The PDK used here is IHP SG13G2 with a modified .lib file: the timing, capacitance and power values were changed, while the .lef, .gds and wire RC files are unchanged. All results below are for the modified .lib, and differ from what the original PDK gives.

[config.mk]
export PLATFORM = ihp-sg13g2
export DESIGN_NAME = cmp_pipe
export DESIGN_NICKNAME = d
export VERILOG_FILES = /design/src/rtl/cmp_pkg.sv /design/src/rtl/cmp_core.sv /design/src/rtl/cmp_pipe.sv
export SDC_FILE = /design/constraint.sdc
export NUM_CORES = 1
export LEC_CHECK = 0
export BUFFER_PORTS_ARGS = -buffer_cell sg13g2_buf_2
export CAP_MARGIN = 15
export CORE_AREA = 20 20 142 145
export DETAILED_ROUTE_END_ITERATION = 8
export DIE_AREA = 0 0 162 165
export LIB_FILES = /design/modified/sg13g2_stdcell_typ_1p20V_25C.lib
export MAX_ROUTING_LAYER = Metal4
export PLACE_DENSITY = 0.93
export SYNTH_ARGS = -nofsm -noshare
export SYNTH_HDL_FRONTEND = slang
export SYNTH_SLANG_ARGS = --single-unit
export TNS_END_PERCENT = 30
[constraint.sdc]
create_clock -name clk -period 5.78 [get_ports clk]
set_input_delay 0.289 -clock clk [delete_from_list [all_inputs] [get_ports clk]]
set_output_delay 0.289 -clock clk [all_outputs]
set_load 0.005 [all_outputs]
[src/rtl/cmp_pkg.sv]
// Shared definitions for the comparison pipeline: opcode encodings and mode type.
package cmp_pkg;

  localparam int unsigned CMP_MODE_W = 3;

  typedef enum logic [CMP_MODE_W-1:0] {
    CMP_SGT  = 3'b000,
    CMP_SLT  = 3'b001,
    CMP_SGE  = 3'b010,
    CMP_SLE  = 3'b011,
    CMP_SEQ  = 3'b100,
    CMP_SNE  = 3'b101,
    CMP_SGTU = 3'b110,
    CMP_SLTU = 3'b111
  } cmp_mode_e;

endpackage

[src/rtl/cmp_core.sv]
// Combinational comparator: evaluates one of eight signed/unsigned relations on a, b.
module cmp_core
  import cmp_pkg::*;
#(
  parameter int unsigned WIDTH = 32
) (
  input  logic [WIDTH-1:0] a,
  input  logic [WIDTH-1:0] b,
  input  cmp_mode_e        mode,
  output logic             is_true
);

  logic eq;
  logic ult;
  logic slt;

  // Every relation is derived from equality plus one signed and one unsigned less-than.
  always_comb begin
    eq  = (a == b);
    ult = (a < b);
    slt = ($signed(a) < $signed(b));
  end

  always_comb begin
    is_true = 1'b0;
    case (mode)
      CMP_SGT:  is_true = !slt && !eq;
      CMP_SLT:  is_true = slt;
      CMP_SGE:  is_true = !slt;
      CMP_SLE:  is_true = slt || eq;
      CMP_SEQ:  is_true = eq;
      CMP_SNE:  is_true = !eq;
      CMP_SGTU: is_true = !ult && !eq;
      CMP_SLTU: is_true = ult;
      default:  is_true = 1'b0;
    endcase
  end

endmodule

[src/rtl/cmp_pipe.sv]
// Two-stage valid/ready comparison pipeline with a saturating true-result counter.
module cmp_pipe
  import cmp_pkg::*;
#(
  parameter int unsigned WIDTH = 32,
  parameter int unsigned CNT_W = 16
) (
  input  logic                  clk,
  input  logic                  rst,
  input  logic                  in_valid,
  output logic                  in_ready,
  input  logic [CMP_MODE_W-1:0] in_mode,
  input  logic [WIDTH-1:0]      in_a,
  input  logic [WIDTH-1:0]      in_b,
  output logic                  out_valid,
  input  logic                  out_ready,
  output logic [WIDTH-1:0]      out_result,
  output logic                  out_flag,
  output logic [CNT_W-1:0]      true_count,
  input  logic                  count_clr
);

  logic             s1_valid_q, s1_valid_d;
  logic [WIDTH-1:0] s1_a_q, s1_a_d;
  logic [WIDTH-1:0] s1_b_q, s1_b_d;
  cmp_mode_e        s1_mode_q, s1_mode_d;

  logic             s2_valid_q, s2_valid_d;
  logic [WIDTH-1:0] s2_result_q, s2_result_d;
  logic             s2_flag_q, s2_flag_d;

  logic [CNT_W-1:0] cnt_q, cnt_d;

  logic s1_adv;
  logic s2_adv;
  logic in_xfer;
  logic out_xfer;
  logic cmp_true;

  always_comb begin
    s2_adv   = !s2_valid_q || out_ready;
    s1_adv   = !s1_valid_q || s2_adv;
    in_xfer  = in_valid && s1_adv;
    out_xfer = s2_valid_q && out_ready;
  end

  assign in_ready = s1_adv;

  always_comb begin
    s1_valid_d = s1_valid_q;
    s1_a_d     = s1_a_q;
    s1_b_d     = s1_b_q;
    s1_mode_d  = s1_mode_q;
    if (s1_adv) begin
      s1_valid_d = in_valid;
    end
    if (in_xfer) begin
      s1_a_d    = in_a;
      s1_b_d    = in_b;
      s1_mode_d = cmp_mode_e'(in_mode);
    end
  end

  cmp_core #(
    .WIDTH (WIDTH)
  ) u_core (
    .a       (s1_a_q),
    .b       (s1_b_q),
    .mode    (s1_mode_q),
    .is_true (cmp_true)
  );

  // The result/flag pair only reloads when a new operand set moves in, so the
  // flag always describes the result it is registered with.
  always_comb begin
    s2_valid_d  = s2_valid_q;
    s2_result_d = s2_result_q;
    s2_flag_d   = s2_flag_q;
    if (s2_adv) begin
      s2_valid_d = s1_valid_q;
      if (s1_valid_q) begin
        s2_result_d = {WIDTH{cmp_true}};
        s2_flag_d   = !cmp_true;
      end
    end
  end

  always_comb begin
    cnt_d = cnt_q;
    if (count_clr) begin
      cnt_d = '0;
    end else if (out_xfer && !s2_flag_q && (cnt_q != '1)) begin
      cnt_d = cnt_q + 1'b1;
    end
  end

  always_ff @(posedge clk or posedge rst) begin
    if (rst) begin
      s1_valid_q  <= 1'b0;
      s1_a_q      <= '0;
      s1_b_q      <= '0;
      s1_mode_q   <= CMP_SGT;
      s2_valid_q  <= 1'b0;
      s2_result_q <= '0;
      s2_flag_q   <= 1'b1;
      cnt_q       <= '0;
    end else begin
      s1_valid_q  <= s1_valid_d;
      s1_a_q      <= s1_a_d;
      s1_b_q      <= s1_b_d;
      s1_mode_q   <= s1_mode_d;
      s2_valid_q  <= s2_valid_d;
      s2_result_q <= s2_result_d;
      s2_flag_q   <= s2_flag_d;
      cnt_q       <= cnt_d;
    end
  end

  assign out_valid  = s2_valid_q;
  assign out_result = s2_result_q;
  assign out_flag   = s2_flag_q;
  assign true_count = cnt_q;

endmodule

[ihp-sg13g2_excerpts/config.mk]
# Some lines of ihp-sg13g2/config.mk
# The design's config.mk overrides what is set with ?=.
export DONT_USE_CELLS += \
sg13g2_lgcp_1 \
sg13g2_sighold \
sg13g2_slgcp_1 \
sg13g2_dfrbp_2
export CORE_MARGIN ?= 17.5
export PLACE_DENSITY ?= 0.65
export MIN_ROUTING_LAYER    ?= Metal2
export MAX_ROUTING_LAYER    ?= Metal5
[ihp-sg13g2_excerpts/tech.lef]
# Some lines of ihp-sg13g2/lef/sg13g2_tech.lef
LAYER Metal1
  TYPE ROUTING ;
  DIRECTION HORIZONTAL ;
  PITCH 0.42 ;
  WIDTH 0.16 ;
END Metal1
LAYER Metal2
  TYPE ROUTING ;
  DIRECTION VERTICAL ;
  PITCH 0.48 ;
  WIDTH 0.20 ;
END Metal2
LAYER Metal3
  TYPE ROUTING ;
  DIRECTION HORIZONTAL ;
  PITCH 0.42 ;
  WIDTH 0.20 ;
END Metal3
LAYER Metal4
  TYPE ROUTING ;
  DIRECTION VERTICAL ;
  PITCH 0.48 ;
  WIDTH 0.20 ;
END Metal4
LAYER Metal5
  TYPE ROUTING ;
  DIRECTION HORIZONTAL ;
  PITCH 0.42 ;
  WIDTH 0.20 ;
END Metal5
# Some lines of ihp-sg13g2/lef/sg13g2_stdcell.lef
SITE CoreSite
  CLASS CORE ;
  SIZE 0.48 BY 3.78 ;
END CoreSite
[ihp-sg13g2_excerpts/setRC.tcl]
# Some lines of ihp-sg13g2/setRC.tcl
# Resistance in kohm and capacitance in pF, per um of wire. Final timing uses extracted values instead.
set_layer_rc -layer Metal2 -resistance 2.53519E-03 -capacitance 1.69121E-04
set_layer_rc -layer Metal3 -resistance 1.54329E-03 -capacitance 1.82832E-04
set_layer_rc -layer Metal4 -resistance 6.31424E-04 -capacitance 1.66454E-04
set_layer_rc -layer Metal5 -resistance 6.84051E-04 -capacitance 8.57431E-05
set_wire_rc -signal -resistance 2.07259E-03 -capacitance 1.73072E-04
set_wire_rc -clock -resistance 2.48603E-03 -capacitance 1.44812E-04
[ihp-sg13g2_excerpts/modified/cells.lib]
/* modified .lib (not the original values) */
/* An excerpt, not the whole library; the values are the modified ones that the flow read. It holds,
   for a selection of cell families, the type with the most instances after synthesis (run 1). It
   also covers part of the worst setup path after synthesis (run 1). Delay tables are given for some
   arcs of that path, cut to the rows and columns near its slews and loads. The other tables are
   samples, cut to their first index points. Other cells, attributes and tables are omitted. */
/* /design/modified/sg13g2_stdcell_typ_1p20V_25C.lib (modified) */
library (sg13g2_stdcell_typ_1p20V_25C) {
  delay_model : table_lookup;
  capacitive_load_unit (1,pf);
  leakage_power_unit : "1pW";
  time_unit : "1ns";
  voltage_unit : "1V";
  nom_voltage : 1.2;
  power_lut_template (POWER_7x7ds1) {
    variable_1 : input_transition_time;
    variable_2 : total_output_net_capacitance;
  }
  lu_table_template (TIMING_DELAY_7x7ds1) {
    variable_1 : input_net_transition;
    variable_2 : total_output_net_capacitance;
  }
  power_lut_template (passive_POWER_7x1ds1) {
    variable_1 : input_transition_time;
  }
  cell (sg13g2_a21oi_1) {
    area : 9.072;
    cell_leakage_power : 114.477;
    pin (Y) {
      direction : "output";
      function : "!((A1*A2)+B1)";
    }
    pin (A1) {
      direction : "input";
      capacitance : 0.0030742;
    }
    pin (A2) {
      direction : "input";
      capacitance : 0.00311048;
    }
    pin (B1) {
      direction : "input";
      capacitance : 0.00293586;
    }
  }
  cell (sg13g2_a21oi_2) {
    area : 14.5152;
    pin (Y) {
      direction : "output";
      function : "!((A1*A2)+B1)";
      timing () {
        related_pin : "A2";
        timing_sense : negative_unate;
        timing_type : combinational;
        cell_rise (TIMING_DELAY_7x7ds1) {
          index_1 ("0.0186, 0.0966");
          index_2 ("0.001, 0.0468");
          values ( \
            "0.0836325, 0.304586", \
            "0.12882, 0.358924" \
          );
        }
      }
    }
    pin (A1) {
      direction : "input";
      capacitance : 0.0059293;
    }
    pin (A2) {
      direction : "input";
      capacitance : 0.00620189;
    }
    pin (B1) {
      direction : "input";
      capacitance : 0.00575291;
    }
  }
  cell (sg13g2_and3_1) {
    area : 12.7008;
    cell_leakage_power : 124.663;
    pin (X) {
      direction : "output";
      function : "(A*B*C)";
      timing () {
        related_pin : "A";
        timing_sense : positive_unate;
        timing_type : combinational;
        cell_rise (TIMING_DELAY_7x7ds1) {
          index_1 ("0.0186, 0.0966, 0.174");
          index_2 ("0.001, 0.0234, 0.039");
          values ( \
            "0.114174, 0.210195, 0.266028", \
            "0.154559, 0.251229, 0.307428", \
            "0.183958, 0.282578, 0.338804" \
          );
        }
      }
    }
    pin (A) {
      direction : "input";
      capacitance : 0.00213;
    }
    pin (B) {
      direction : "input";
      capacitance : 0.0021121;
    }
    pin (C) {
      direction : "input";
      capacitance : 0.00211888;
    }
  }
  cell (sg13g2_buf_1) {
    area : 7.2576;
    cell_leakage_power : 80.5314;
    pin (X) {
      direction : "output";
      function : "A";
    }
    pin (A) {
      direction : "input";
      capacitance : 0.0028066;
    }
  }
  cell (sg13g2_buf_2) {
    area : 9.072;
    pin (X) {
      direction : "output";
      function : "A";
      timing () {
        related_pin : "A";
        timing_sense : positive_unate;
        timing_type : combinational;
        cell_fall (TIMING_DELAY_7x7ds1) {
          index_1 ("0.0186, 0.0966");
          index_2 ("0.001, 0.0468");
          values ( \
            "0.0927925, 0.186303", \
            "0.14794, 0.243426" \
          );
        }
      }
    }
    pin (A) {
      direction : "input";
      capacitance : 0.00324788;
    }
  }
  cell (sg13g2_dfrbpq_1) {
    area : 48.9888;
    cell_leakage_power : 454.359;
    pin (Q) {
      direction : "output";
      function : "IQ";
      timing () {
        related_pin : "CLK";
        timing_sense : non_unate;
        timing_type : rising_edge;
        cell_fall (TIMING_DELAY_7x7ds1) {
          index_1 ("0.0186, 0.0966");
          index_2 ("0.001, 0.0234");
          values ( \
            "0.21137, 0.286492", \
            "0.262895, 0.338189" \
          );
        }
      }
    }
    pin (CLK) {
      direction : "input";
      capacitance : 0.00254811;
      internal_power () {
        rise_power (passive_POWER_7x1ds1) {
          index_1 ("0.0186, 0.0966");
          values ( \
            "0.00762229, 0.00735574" \
          );
        }
      }
    }
    pin (D) {
      direction : "input";
      capacitance : 0.00130605;
    }
    pin (RESET_B) {
      direction : "input";
      capacitance : 0.00467973;
    }
    ff (IQ,IQN) {
      clear : "RESET_B'";
      clocked_on : "CLK";
      next_state : "D";
    }
  }
  cell (sg13g2_inv_1) {
    area : 5.4432;
    cell_leakage_power : 83.7943;
    pin (Y) {
      direction : "output";
      function : "!(A)";
      timing () {
        related_pin : "A";
        timing_sense : negative_unate;
        timing_type : combinational;
        cell_rise (TIMING_DELAY_7x7ds1) {
          index_1 ("0.0186, 0.0966, 0.174");
          index_2 ("0.001, 0.0234, 0.039");
          values ( \
            "0.0267341, 0.110366, 0.166578", \
            "0.0517834, 0.165593, 0.224045", \
            "0.0642971, 0.209339, 0.274608" \
          );
        }
      }
    }
    pin (A) {
      direction : "input";
      capacitance : 0.00338359;
    }
  }
  cell (sg13g2_mux2_1) {
    area : 18.144;
    cell_leakage_power : 335.021;
    pin (X) {
      direction : "output";
      function : "(!S*A0)+(S*A1)";
      timing () {
        related_pin : "A1";
        timing_sense : positive_unate;
        timing_type : combinational;
        cell_fall (TIMING_DELAY_7x7ds1) {
          index_1 ("0.0186, 0.0966");
          index_2 ("0.001, 0.0234");
          values ( \
            "0.126092, 0.223298", \
            "0.167278, 0.265768" \
          );
        }
      }
      internal_power () {
        related_pin : "S";
        rise_power (POWER_7x7ds1) {
          index_1 ("0.0186, 0.0966");
          index_2 ("0.001, 0.0234, 0.039");
          values ( \
            "0.0087137, 0.00907908, 0.00910548", \
            "0.00862601, 0.00897286, 0.00902892" \
          );
        }
      }
    }
    pin (A0) {
      direction : "input";
      capacitance : 0.00269713;
    }
    pin (A1) {
      direction : "input";
      capacitance : 0.00279807;
    }
    pin (S) {
      direction : "input";
      capacitance : 0.0048988;
    }
  }
  cell (sg13g2_nand2b_1) {
    area : 9.072;
    cell_leakage_power : 183.924;
    pin (Y) {
      direction : "output";
      function : "!(!A_N*B)";
      timing () {
        related_pin : "A_N";
        timing_sense : positive_unate;
        timing_type : combinational;
        cell_rise (TIMING_DELAY_7x7ds1) {
          index_1 ("0.0186, 0.0966");
          index_2 ("0.001, 0.0234, 0.039");
          values ( \
            "0.0760513, 0.171642, 0.235183", \
            "0.124744, 0.221168, 0.284982" \
          );
        }
      }
      internal_power () {
        related_pin : "B";
        rise_power (POWER_7x7ds1) {
          index_1 ("0.0186, 0.0966, 0.174");
          index_2 ("0.001, 0.0234");
          values ( \
            "0.00171115, 0.00183939", \
            "0.00158998, 0.00172891", \
            "0.00169919, 0.00167838" \
          );
        }
      }
    }
    pin (A_N) {
      direction : "input";
      capacitance : 0.00192827;
    }
    pin (B) {
      direction : "input";
      capacitance : 0.00260182;
    }
  }
  cell (sg13g2_nor2b_1) {
    area : 9.072;
    cell_leakage_power : 162.823;
    pin (Y) {
      direction : "output";
      function : "!(A+!B_N)";
    }
    pin (A) {
      direction : "input";
      capacitance : 0.00283578;
    }
    pin (B_N) {
      direction : "input";
      capacitance : 0.00219795;
    }
  }
  cell (sg13g2_nor2b_2) {
    area : 12.7008;
    pin (Y) {
      direction : "output";
      function : "!(A+!B_N)";
      timing () {
        related_pin : "B_N";
        timing_sense : positive_unate;
        timing_type : combinational;
        cell_fall (TIMING_DELAY_7x7ds1) {
          index_1 ("0.0186, 0.0966");
          index_2 ("0.001, 0.0468");
          values ( \
            "0.119084, 0.220621", \
            "0.181628, 0.284949" \
          );
        }
      }
    }
    pin (A) {
      direction : "input";
      capacitance : 0.0055015;
    }
    pin (B_N) {
      direction : "input";
      capacitance : 0.00260006;
    }
  }
  cell (sg13g2_o21ai_1) {
    area : 9.072;
    cell_leakage_power : 159.566;
    pin (Y) {
      direction : "output";
      function : "!((A1+A2)*B1)";
      timing () {
        related_pin : "A1";
        timing_sense : negative_unate;
        timing_type : combinational;
        cell_rise (TIMING_DELAY_7x7ds1) {
          index_1 ("0.0186, 0.0966, 0.174");
          index_2 ("0.001, 0.0234, 0.039");
          values ( \
            "0.101599, 0.339913, 0.503096", \
            "0.144929, 0.389169, 0.552781", \
            "0.173104, 0.431323, 0.595534" \
          );
        }
      }
    }
    pin (A1) {
      direction : "input";
      capacitance : 0.00360756;
    }
    pin (A2) {
      direction : "input";
      capacitance : 0.00357444;
    }
    pin (B1) {
      direction : "input";
      capacitance : 0.0034343;
    }
  }
  cell (sg13g2_or2_1) {
    area : 9.072;
    pin (X) {
      direction : "output";
      function : "(A+B)";
      timing () {
        related_pin : "B";
        timing_sense : positive_unate;
        timing_type : combinational;
        cell_fall (TIMING_DELAY_7x7ds1) {
          index_1 ("0.0966, 0.174, 0.3294");
          index_2 ("0.001, 0.0234");
          values ( \
            "0.211179, 0.328682", \
            "0.251755, 0.371969", \
            "0.310944, 0.436563" \
          );
        }
      }
    }
    pin (A) {
      direction : "input";
      capacitance : 0.00224656;
    }
    pin (B) {
      direction : "input";
      capacitance : 0.00209038;
    }
  }
  cell (sg13g2_or4_1) {
    area : 14.5152;
    cell_leakage_power : 109.216;
    pin (X) {
      direction : "output";
      function : "(A+B+C+D)";
    }
    pin (A) {
      direction : "input";
      capacitance : 0.00235494;
    }
    pin (B) {
      direction : "input";
      capacitance : 0.00227241;
    }
    pin (C) {
      direction : "input";
      capacitance : 0.00224259;
    }
    pin (D) {
      direction : "input";
      capacitance : 0.00216788;
    }
  }
  cell (sg13g2_xnor2_1) {
    area : 14.5152;
    cell_leakage_power : 290.203;
    pin (Y) {
      direction : "output";
      function : "!(A^B)";
      timing () {
        related_pin : "A";
        timing_sense : non_unate;
        timing_type : combinational;
        cell_rise (TIMING_DELAY_7x7ds1) {
          index_1 ("0.0186, 0.0966, 0.174");
          index_2 ("0.001, 0.0234");
          values ( \
            "0.0935613, 0.320634", \
            "0.140933, 0.375963", \
            "0.170361, 0.423751" \
          );
        }
      }
    }
    pin (A) {
      direction : "input";
      capacitance : 0.0069148;
    }
    pin (B) {
      direction : "input";
      capacitance : 0.00625862;
    }
  }
}
(results with the modified .lib)
; ---- After elaboration in Yosys (flattened, before gate mapping)
; Cells that the tools add are included.
[word_totals]
ff_bits = 87
out_inout_bits = 51
wordCells = 42
[op_classes]
magnitude_cmp = 2
n_eq_ne = 9
muxes = 3
addsub = 1
n_reduce_logical = 19
[op_table]
columns = op, count
row1 = 32-bit < comparator, 2
row2 = 32-bit == test, 1
row3 = 16-bit 2-to-1 mux, 2
row4 = "16-bit by 1-bit adder with 16-bit output, second input constant", 1
row5 = "16-bit inequality test, second input constant", 1
row6 = "3-bit == test, second input constant", 4
row7 = 1-bit one-hot mux with 8 select lines, 1
row8 = 1-bit logical NOT, 7
row9 = "3-bit by 2-bit == test with 1-bit output, second input constant", 2
row10 = 1-bit logical AND, 6
row11 = "3-bit by 1-bit == test with 1-bit output, second input constant", 1
row12 = 3-bit logical NOT, 1
row13 = 1-bit logical OR, 3
row14 = 2-bit AND reduction, 1
row15 = 2-bit nonzero test, 1

; ---- Logic depth before layout (Yosys ltp)
; Gate-level depths: netlist (run 1).
[depth]
ltp_word = 5
depth_mapped = 10

; ---- Hierarchy
; From an unflattened synthesis (run 1), not the netlist that was laid out.
[unflattened]
hier_cells = 521
hier_area_um2 = 9002.9
[modules_own_cells]
columns = mod, n_inst, cells_per_inst, seq_area_each_um2, area_per_inst_um2
row1 = cmp_pipe, 1, 290, 4262.0, 6751.4
row2 = cmp_core, 1, 231, 0.0, 2251.5

; ---- Worst setup path after synthesis (run 1)
; Ideal clock, no wire load.
[synth_timing]
path_type = reg2reg
startpoint = register s1_a_q[20]
endpoint = register, netlist name out_result[0]
n_path_buf = 1
arrival_ps = 2437
stages_incl_launch_ff = 11
t_required_ps = 5567
setup_time_ps = 213
setup_slack_ps = 3130
cell_sequence = dfrbpq_1 > nor2b_2 > or4_1 > or3_1 > buf_2 > or4_1 > or2_1 > a21oi_2 > nor2b_1 > mux2_1 > nor3_1
[synth_between]
elab_chain_cells = 4
elab_cells_between_ends = 10
[synth_lines]
columns = item, line
row1 = from (decl), cmp_pipe.sv:24  ; logic [WIDTH-1:0] s1_a_q, s1_a_d;
row2 = from (signal assigned), cmp_pipe.sv:100  ; s1_a_q <= '0;
row3 = from (signal assigned), cmp_pipe.sv:109  ; s1_a_q <= s1_a_d;
row4 = "32-bit < comparator, or another cell as far along", cmp_core.sv:20  ; ult = (a < b);
row5 = 1-bit logical NOT (on tied branches), n/a
row6 = 1-bit logical AND (on tied branches), "cmp_core.sv:33, cmp_core.sv:27"
row7 = 1-bit one-hot mux with 8 select lines (*), cmp_core.sv:26  ; case (mode)
; Every way passes the cells marked *; elsewhere a longest branch is shown, timed or not.
; A chain may end at the register's enable or synchronous reset.

; ---- Final worst setup path (run 1)
[layout_timing]
startpoint = register s1_b_q[30]
endpoint = register s2_flag_q, in the netlist out_flag
[layout_between]
elab_chain_cells = 5
elab_cells_between_ends = 11
[layout_lines]
columns = item, line
row1 = from (decl), cmp_pipe.sv:25  ; logic [WIDTH-1:0] s1_b_q, s1_b_d;
row2 = from (signal assigned), cmp_pipe.sv:101  ; s1_b_q <= '0;
row3 = from (signal assigned), cmp_pipe.sv:110  ; s1_b_q <= s1_b_d;
row4 = "32-bit < comparator, or another cell as far along", cmp_core.sv:20
row5 = 1-bit logical NOT (on tied branches), n/a
row6 = 1-bit logical AND (on tied branches), "cmp_core.sv:33, cmp_core.sv:27"
row7 = 1-bit one-hot mux with 8 select lines (*), cmp_core.sv:26
row8 = 1-bit logical NOT (*), cmp_pipe.sv:83  ; s2_flag_d = !cmp_true;
row9 = to (signal assigned), cmp_pipe.sv:114  ; s2_flag_q <= s2_flag_d;
row10 = to (decl), cmp_pipe.sv:30  ; logic s2_flag_q, s2_flag_d;
; Marked as above.

; ---- The excerpt's cells in the synthesized netlist (run 1)
[synth_cells_by_type]
columns = lib_cell, count, area_um2
row1 = dfrbpq_1, 87, 4262.0
row2 = mux2_1, 70, 1270.1
row3 = buf_1, 41, 297.6
row4 = nand2b_1, 39, 353.8
row5 = nor2b_1, 33, 299.4
row6 = xnor2_1, 19, 275.8
row7 = a21oi_1, 18, 163.3
row8 = inv_1, 16, 87.1
row9 = o21ai_1, 13, 117.9
row10 = or4_1, 4, 58.1
row11 = and3_1, 4, 50.8
row12 = or2_1, 3, 27.2
row13 = a21oi_2, 1, 14.5
row14 = nor2b_2, 1, 12.7
row15 = buf_2, 1, 9.1
row16 = types not in the excerpt (14), 122, 1244.6
row17 = total, 472, 8543.9

; ---- Worst setup path after synthesis (run 1), arc by arc
; Ideal clock, no wire load.
[synth_launch]
path_type = reg2reg
launch_clk_at_ns = 0.0000
[synth_arcs]
columns = lib_cell, arc, edges, in_slew_ns, fanout, load_pF, cell_delay_ns, out_arrival_ns
row1 = dfrbpq_1, CLK -> Q, rise -> fall, 0.0000, 4, 0.0106, 0.2312, 0.2312
row2 = nor2b_2, B_N -> Y, fall -> fall, 0.0575, 6, 0.0162, 0.1842, 0.4154
row3 = or4_1, B -> X, fall -> fall, 0.0760, 2, 0.0058, 0.3927, 0.8081
row4 = or3_1, B -> X, fall -> fall, 0.0913, 1, 0.0032, 0.2895, 1.0976
row5 = buf_2, A -> X, fall -> fall, 0.0630, 4, 0.0110, 0.1449, 1.2424
row6 = or4_1, B -> X, fall -> fall, 0.0480, 4, 0.0096, 0.4026, 1.6450
row7 = or2_1, B -> X, fall -> fall, 0.1159, 1, 0.0061, 0.2482, 1.8932
row8 = a21oi_2, A2 -> Y, fall -> rise, 0.0697, 2, 0.0058, 0.1371, 2.0304
row9 = nor2b_1, A -> Y, rise -> fall, 0.0977, 1, 0.0028, 0.0838, 2.1142
row10 = mux2_1, A1 -> X, fall -> fall, 0.0539, 2, 0.0059, 0.1662, 2.2804
row11 = nor3_1, A -> Y, fall -> rise, 0.0574, 1, 0.0013, 0.1566, 2.4370
[synth_capture]
arrival_ns = 2.4370
t_required_ns = 5.5670
setup_slack_ns = 3.1301

(results with the modified .lib)
==> results of run 1 <==
area by class of cell:
cell class,count,area share
Sequential cell,87,0.3832
Multi-Input combinational cell,327,0.3496
Timing Repair Buffer,219,0.2183
Clock buffer,26,0.04111
Inverter,16,0.007830
synthesized netlist by cell type:
| master | number | area, um2 |
|---|---|---|
| a21o_1 | 3 | 38.10 |
| a21oi_1 | 18 | 163.3 |
| a21oi_2 | 1 | 14.52 |
| a221oi_1 | 9 | 130.6 |
| a22oi_1 | 3 | 32.55 |
| and2_1 | 4 | 36.29 |
| and3_1 | 4 | 50.80 |
| and4_1 | 1 | 14.52 |
| buf_1 | 41 | 297.6 |
| buf_2 | 1 | 9.072 |
| dfrbpq_1 | 87 | 4262 |
| inv_1 | 16 | 87.09 |
| mux2_1 | 70 | 1270 |
| nand2_1 | 10 | 72.58 |
| nand2b_1 | 39 | 353.8 |
| nand3_1 | 13 | 117.9 |
| nand3b_1 | 2 | 25.40 |
| nand4_1 | 12 | 130.6 |
| nor2_1 | 29 | 210.5 |
| nor2b_1 | 33 | 299.4 |
| nor2b_2 | 1 | 12.70 |
| nor3_1 | 12 | 108.9 |
| nor4_1 | 4 | 43.55 |
| o21ai_1 | 13 | 117.9 |
| or2_1 | 3 | 27.22 |
| or3_1 | 4 | 50.80 |
| or4_1 | 4 | 58.06 |
| xnor2_1 | 19 | 275.8 |
| xor2_1 | 16 | 232.2 |
stage by stage:
step / power [mW] / cells
2_1_floorplan: 0.8751 / 472
3_3_place_gp: 0.9672 / 581
3_5_place_dp: 0.9848 / 581
4_1_cts: 1.375 / 675
5_1_grt: 1.444 / 675
6_report: 1.380 / 675
cells by family (layout without fill, tap and decap cells):
family                    after synthesis  count (layout)  share of synthesized area
and+or+nand+nor                       175             175                     0.1888
DFF                                    87              87                     0.4988
muxes                                  70              70                     0.1487
buffers and inverters                  58             261                    0.04608
AOI/OAI and AO/OA                      47              47                    0.05817
xor gates and xnor gates               35              35                    0.05946
final timing paths:
| kind | cells past startpoint | end | startpoint |
|---|---|---|---|
| worst max-delay path | 9 | out_flag | s1_b_q[30] |
| worst min-delay path | 3 | s1_valid_q | out_ready |
| worst max register to register | 9 | out_flag | s1_b_q[30] |
| worst min register to register | 1 | s1_b_q[10] | s1_b_q[10] |
| max in group asynchronous | 6 | s1_b_q[19] | rst |
| min in group asynchronous | 2 | s1_valid_q | rst |
metal layers:
metal   track usage  up-vias
Metal5            -        -
Metal4     0.002449        0
Metal3       0.1349      158
Metal2       0.2626     1915
Metal1            -     2076
registers in the layout, summed over array words and instances (netlist names):
name        count
s1_a_q         32
s1_b_q         32
true_count     16
s1_mode_q       3
out_flag        1
out_result      1
out_valid       1
s1_valid_q      1
what timing repair did:
action	in CTS	in global routing
hold buffers	68	0
hold endpoints to repair	68	0
setup buffers	0	0
where the power goes:
group | switching [mW] | total, mW | internal [mW]
clock network | 0.160 | 0.368 | 0.208
registers | 0.0558 | 0.670 | 0.614
logic | 0.161 | 0.342 | 0.181
total | 0.377 | 1.38 | 1.00
worst max-delay path, delay by kind of cell (launching register included):
family | cells | cell delay (ns)
simple gates | 6 | 1.83
flops | 1 | 0.33
xor+xnor | 1 | 0.23
mux | 1 | 0.18
compound gates | 1 | 0.15
==> metrics.txt, run 1 <==
cts repair resizes 0; Final Cell Area 11,120 um2; GRT overflow 0; Via density 6.147; Least-Margin Pin Slew 0.4671 ns; max-slew violations 0; relative slew slack 0.8137; htree depth 4; drc violations 0; syn_area_per_cell 18.10 um2; CP required 6.17 ns; Port Buf Inserts 122; RSZ-0062 raised after global routing no; Slowest-stage cell, CP or3_1; synthesized area 8544 um2; peak supply drop 0.002739 V; wl on Metal2 10.43 mm; crit path DAT 3.31 ns; setup TNS 0 ns; clock sink count 87; final wirelength 18.96 mm; largest net degree at the start of global routing 17; max-fanout violation count 1; Mapped Cells 472; row cnt 32; initial antenna violation count 0; Final nets 740; Worst-Skew Late Latency 0.60 ns; pre-CTS WS 2.952 ns; clock buffer depth 2; Netlist cell types 29; startpoint types flop; FF/Latch Area 4262 um2; fillcell total 553; clock period minus worst slack 2.919 ns; final worst slack 2.861 ns; Multi-input gate area 3888 um2; Final Skew 0.009356 ns; post-route core utilization 0.7572; Yosys warnings 1; first-pass GRT wire length 28.82 mm; fraction of layout cells with a size suffix above 1 0.2089; tap cells 0; CTS root buffer buf_4; DR WL Metal4 771 um; PwrDens 124.1 nW/um2; # Max-Cap Violations 0; outcome complete, but fails checks; GRT Total Usage 0.1335; Final Hold Fails 0; initial DRC count 262; Max stage delay on crit path 0.46 ns; worst reg2reg setup slack 2.86 ns; failing checks fanout limit; number of I/O pins 123; register bit total from synthesis 87; Top Metal Used Metal4; area of the core 14,690 um2; Fmax 342.6 MHz; Pre-antenna DRT Iters 5; commonest non-fill, non-tap cell in the layout buf_2; P&R area growth vs syn 30.18%; CP Max Fanout 4; sequential fraction of the synthesis area 0.4988; Mapped Nets 544; WL/cell 28.08 um; crit share post-route 0.5050; Die Y 165 um; DR vias 4,149; Initial Util 0.5816; final hold slack 0.09585 ns; CTS buffer count 17; commonest non-fill, non-tap cells in the layout 122 x buf_2, 87 x dfrbpq_1, 70 x mux2_1, 68 x dlygate4sd3_1, 39 x nand2b_1; register clock-pin slew on the reported worst setup and hold paths 0.07 ns; final setup fails 0; Lkg Pwr 352.3 nW; Final ANT Viol Nets 0; vias in the first global route 4,127; Die Wd 162 um; TritonCTS clock tree built; Ant. Diodes 0; full die area 26,730 um2; routed wl Metal3 7.751 mm; CP Capture Type flop; worst hold-check path type in2reg; DP HPWL 13.23 mm; critical-path cell list xnor2_1, nand4_1, or3_1, or4_1, or2_1, a21oi_2, nor2b_1, mux2_1, nor3_1; WS Path Type reg2reg; gp weighted congestion 0.7307; dpl cell area 9555 um2
Power figures use the tool's default switching activity.
==> run 2: changes to the inputs <==
--- a/config.mk
+++ b/config.mk
@@ -7,12 +7,12 @@
 export LEC_CHECK = 0
 export BUFFER_PORTS_ARGS = -buffer_cell sg13g2_buf_2
 export CAP_MARGIN = 15
-export CORE_AREA = 20 20 142 145
+export CORE_AREA = 20 20 146 149
 export DETAILED_ROUTE_END_ITERATION = 8
-export DIE_AREA = 0 0 162 165
+export DIE_AREA = 0 0 166 169
 export LIB_FILES = /design/modified/sg13g2_stdcell_typ_1p20V_25C.lib
 export MAX_ROUTING_LAYER = Metal4
-export PLACE_DENSITY = 0.93
+export PLACE_DENSITY = 0.89
 export SYNTH_ARGS = -nofsm -noshare
 export SYNTH_HDL_FRONTEND = slang
 export SYNTH_SLANG_ARGS = --single-unit
==> constraint.sdc (replaced) <==
create_clock -name clk -period 2.9 [get_ports clk]
set_input_delay 0.145 -clock clk [delete_from_list [all_inputs] [get_ports clk]]
set_output_delay 0.145 -clock clk [all_outputs]
set_load 0.005 [all_outputs]
(results with the modified .lib)
==> metrics.txt, run 2 (synthesis results as in run 1) <==
# Max-Cap Violations 0 (unchanged); Metal4 usage 0.002446 (-0.000002653); initial antenna violation count 0 (unchanged); Least-Margin Pin Slew 0.4010 ns (-0.06615 ns); largest net degree at the start of global routing 17 (unchanged); Final nets 752 (+1.6%); Top Usage Layer GRT Metal2; TritonCTS clock tree built; commonest non-fill, non-tap cell in the layout buf_2; register clock-pin slew on the reported worst setup and hold paths 0.07 ns (about the same); Die Wd 166 um (+2.5%); Final Hold Fails 0 (unchanged); startpoint types flop; crit path DAT 3.15 ns (-0.16 ns); Via density 5.991 (-2.5%); Final ANT Viol Nets 0 (unchanged); drc violations 0 (unchanged); Pre-antenna DRT Iters 4 (-1); PwrDens 245.0 nW/um2 (+97%); full die area 28,050 um2 (+5.0%); final setup fails 0 (unchanged); CP Max Fanout 4 (unchanged); total power 2.767 mW (+100%); Metal2 usage 0.2430 (-0.01956); Fmax 363.4 MHz (+6.1%); dpl cell area 9593 um2 (+0.40%); grt Metal3 use 0.1294 (-0.005482); worst hold-check path type in2async; row cnt 33 (+3.1%); P&R area growth vs syn 32.19%; Die Y 169 um (+2.4%); final worst slack 0.1481 ns (-2.713 ns); area of the core 15,690 um2 (+6.8%); final wirelength 18.48 mm (-2.5%); FF/Latch Area 4273 um2 (+0.26%); tap cells 0 (unchanged); post-route core utilization 0.7200 (-0.03718); max-fanout violation count 1 (unchanged); initial DRC count 255 (-2.7%); DP HPWL 13.60 mm (+2.8%); Port Buf Inserts 122 (unchanged); outcome complete, but fails checks; Worst-Skew Late Latency 0.60 ns (about the same); GRT overflow 0 (unchanged); WL/cell 26.90 um (-4.2%); htree depth 4 (unchanged); CP required 3.30 ns (-2.87 ns); Final Skew 0.01236 ns (+0.003002 ns); vias in the first global route 4,320 (+4.7%); Final Cell Area 11,290 um2 (+1.5%); clock buffer depth 2 (unchanged); fillcell total 609 (+10%); peak supply drop 0.003753 V (+37%); Ant. Diodes 0 (unchanged); GRT Total Usage 0.1254 (-0.008060); clock period minus worst slack 2.752 ns (-0.1672 ns); max-slew violations 0 (unchanged); fraction of layout cells with a size suffix above 1 0.2256 (+0.01673); failing checks fanout limit; commonest non-fill, non-tap cells in the layout 123 x buf_2, 81 x dfrbpq_1, 71 x dlygate4sd3_1, 70 x mux2_1, 46 x buf_1; CP Capture Type flop; CTS root buffer buf_4; number of I/O pins 123 (unchanged); gp weighted congestion 0.7818 (+7.0%); relative slew slack 0.8401 (+0.02638); pre-CTS WS -0.003091 ns (-2.955 ns); crit share post-route 0.9489 (+0.4439); clock sink count 87 (unchanged); Initial Util 0.5446 (-0.03700); Multi-input gate area 3934 um2 (+1.2%); first-pass GRT wire length 29.09 mm (+0.93%); Lkg Pwr 418.3 nW (+19%); WS Path Type reg2reg; RSZ-0062 raised after global routing no; DR vias 4,116 (-0.80%); CTS buffer count 17 (unchanged)
## run 2: changes by cell type in the layout (fill, tap and decap cells not counted), moves of 3 or more
cell,before,now
nor3_1,12,9
dfrbpq_2,0,6
dfrbpq_1,87,81
buf_1,38,46
nor3_2,0,3
dlygate4sd3_1,68,71
## run 2: per-layer routing
layer / up-vias / wire, um
Metal3: 116 / 7726
Metal5: - / 0
Metal2: 1902 / 10180
Metal4: 0 / 575
Metal1: 2098 / -
## run 2: final timing paths
path / startpoint / cells past startpoint / slack [ns] / endpoint
setup / recovery: s1_b_q[19] / 9 / 0.15 / out_result[0]
hold / removal: rst / 2 / 0.08 / s1_a_q[29]
setup reg to reg: s1_b_q[19] / 9 / 0.15 / out_result[0]
hold reg to reg: s1_a_q[22] / 1 / 0.47 / s1_a_q[22]
max in group asynchronous: rst / 4 / 1.94 / s1_a_q[7]
min in group clk: count_clr / 3 / 0.33 / true_count[14]
## run 2: per-stage QoR
stage	TNS [ns]	instances	hold slack (ns)
2_1_floorplan	0	472	0.2864
3_3_place_gp	0	586	0.3632
3_5_place_dp	-0.003091	586	0.3735
4_1_cts	0	683	0.1037
5_1_grt	0	687	0.1254
6_report	0	687	0.08473
## run 2: final cells by class
| cell class | instances | share of cell area |
|---|---|---|
| timing repair buffer | 231 | 0.2252 |
| clock buffer | 26 | 0.04048 |
| sequential | 87 | 0.3783 |
| inverter | 16 | 0.007711 |
| multi-input combinational | 327 | 0.3483 |
## run 2: timing repair
item / 4_1_cts / 5_1_grt
hold endpoints to repair: 70 / 0
pin swaps: 1 / 8
setup buffers: 0 / 4
gates resized for setup: 1 / 12
hold buffers: 71 / 0
setup endpoints to repair: 2 / 2
## run 2: power by group
part           switching (mW)  internal [mW]
Sequential              0.113           1.23
Combinational           0.324          0.369
Clock                   0.319          0.415
Total                   0.756           2.01
## run 2: worst max-delay path, stage by stage, from the launching register on
cell and delay, ns:
dfrbpq_2 0.29, xor2_1 0.18, or4_1 0.43, or3_1 0.36, or4_1 0.41, or2_1 0.25
a21oi_2 0.15, nor2b_1 0.10, mux2_1 0.21, nor3_2 0.17
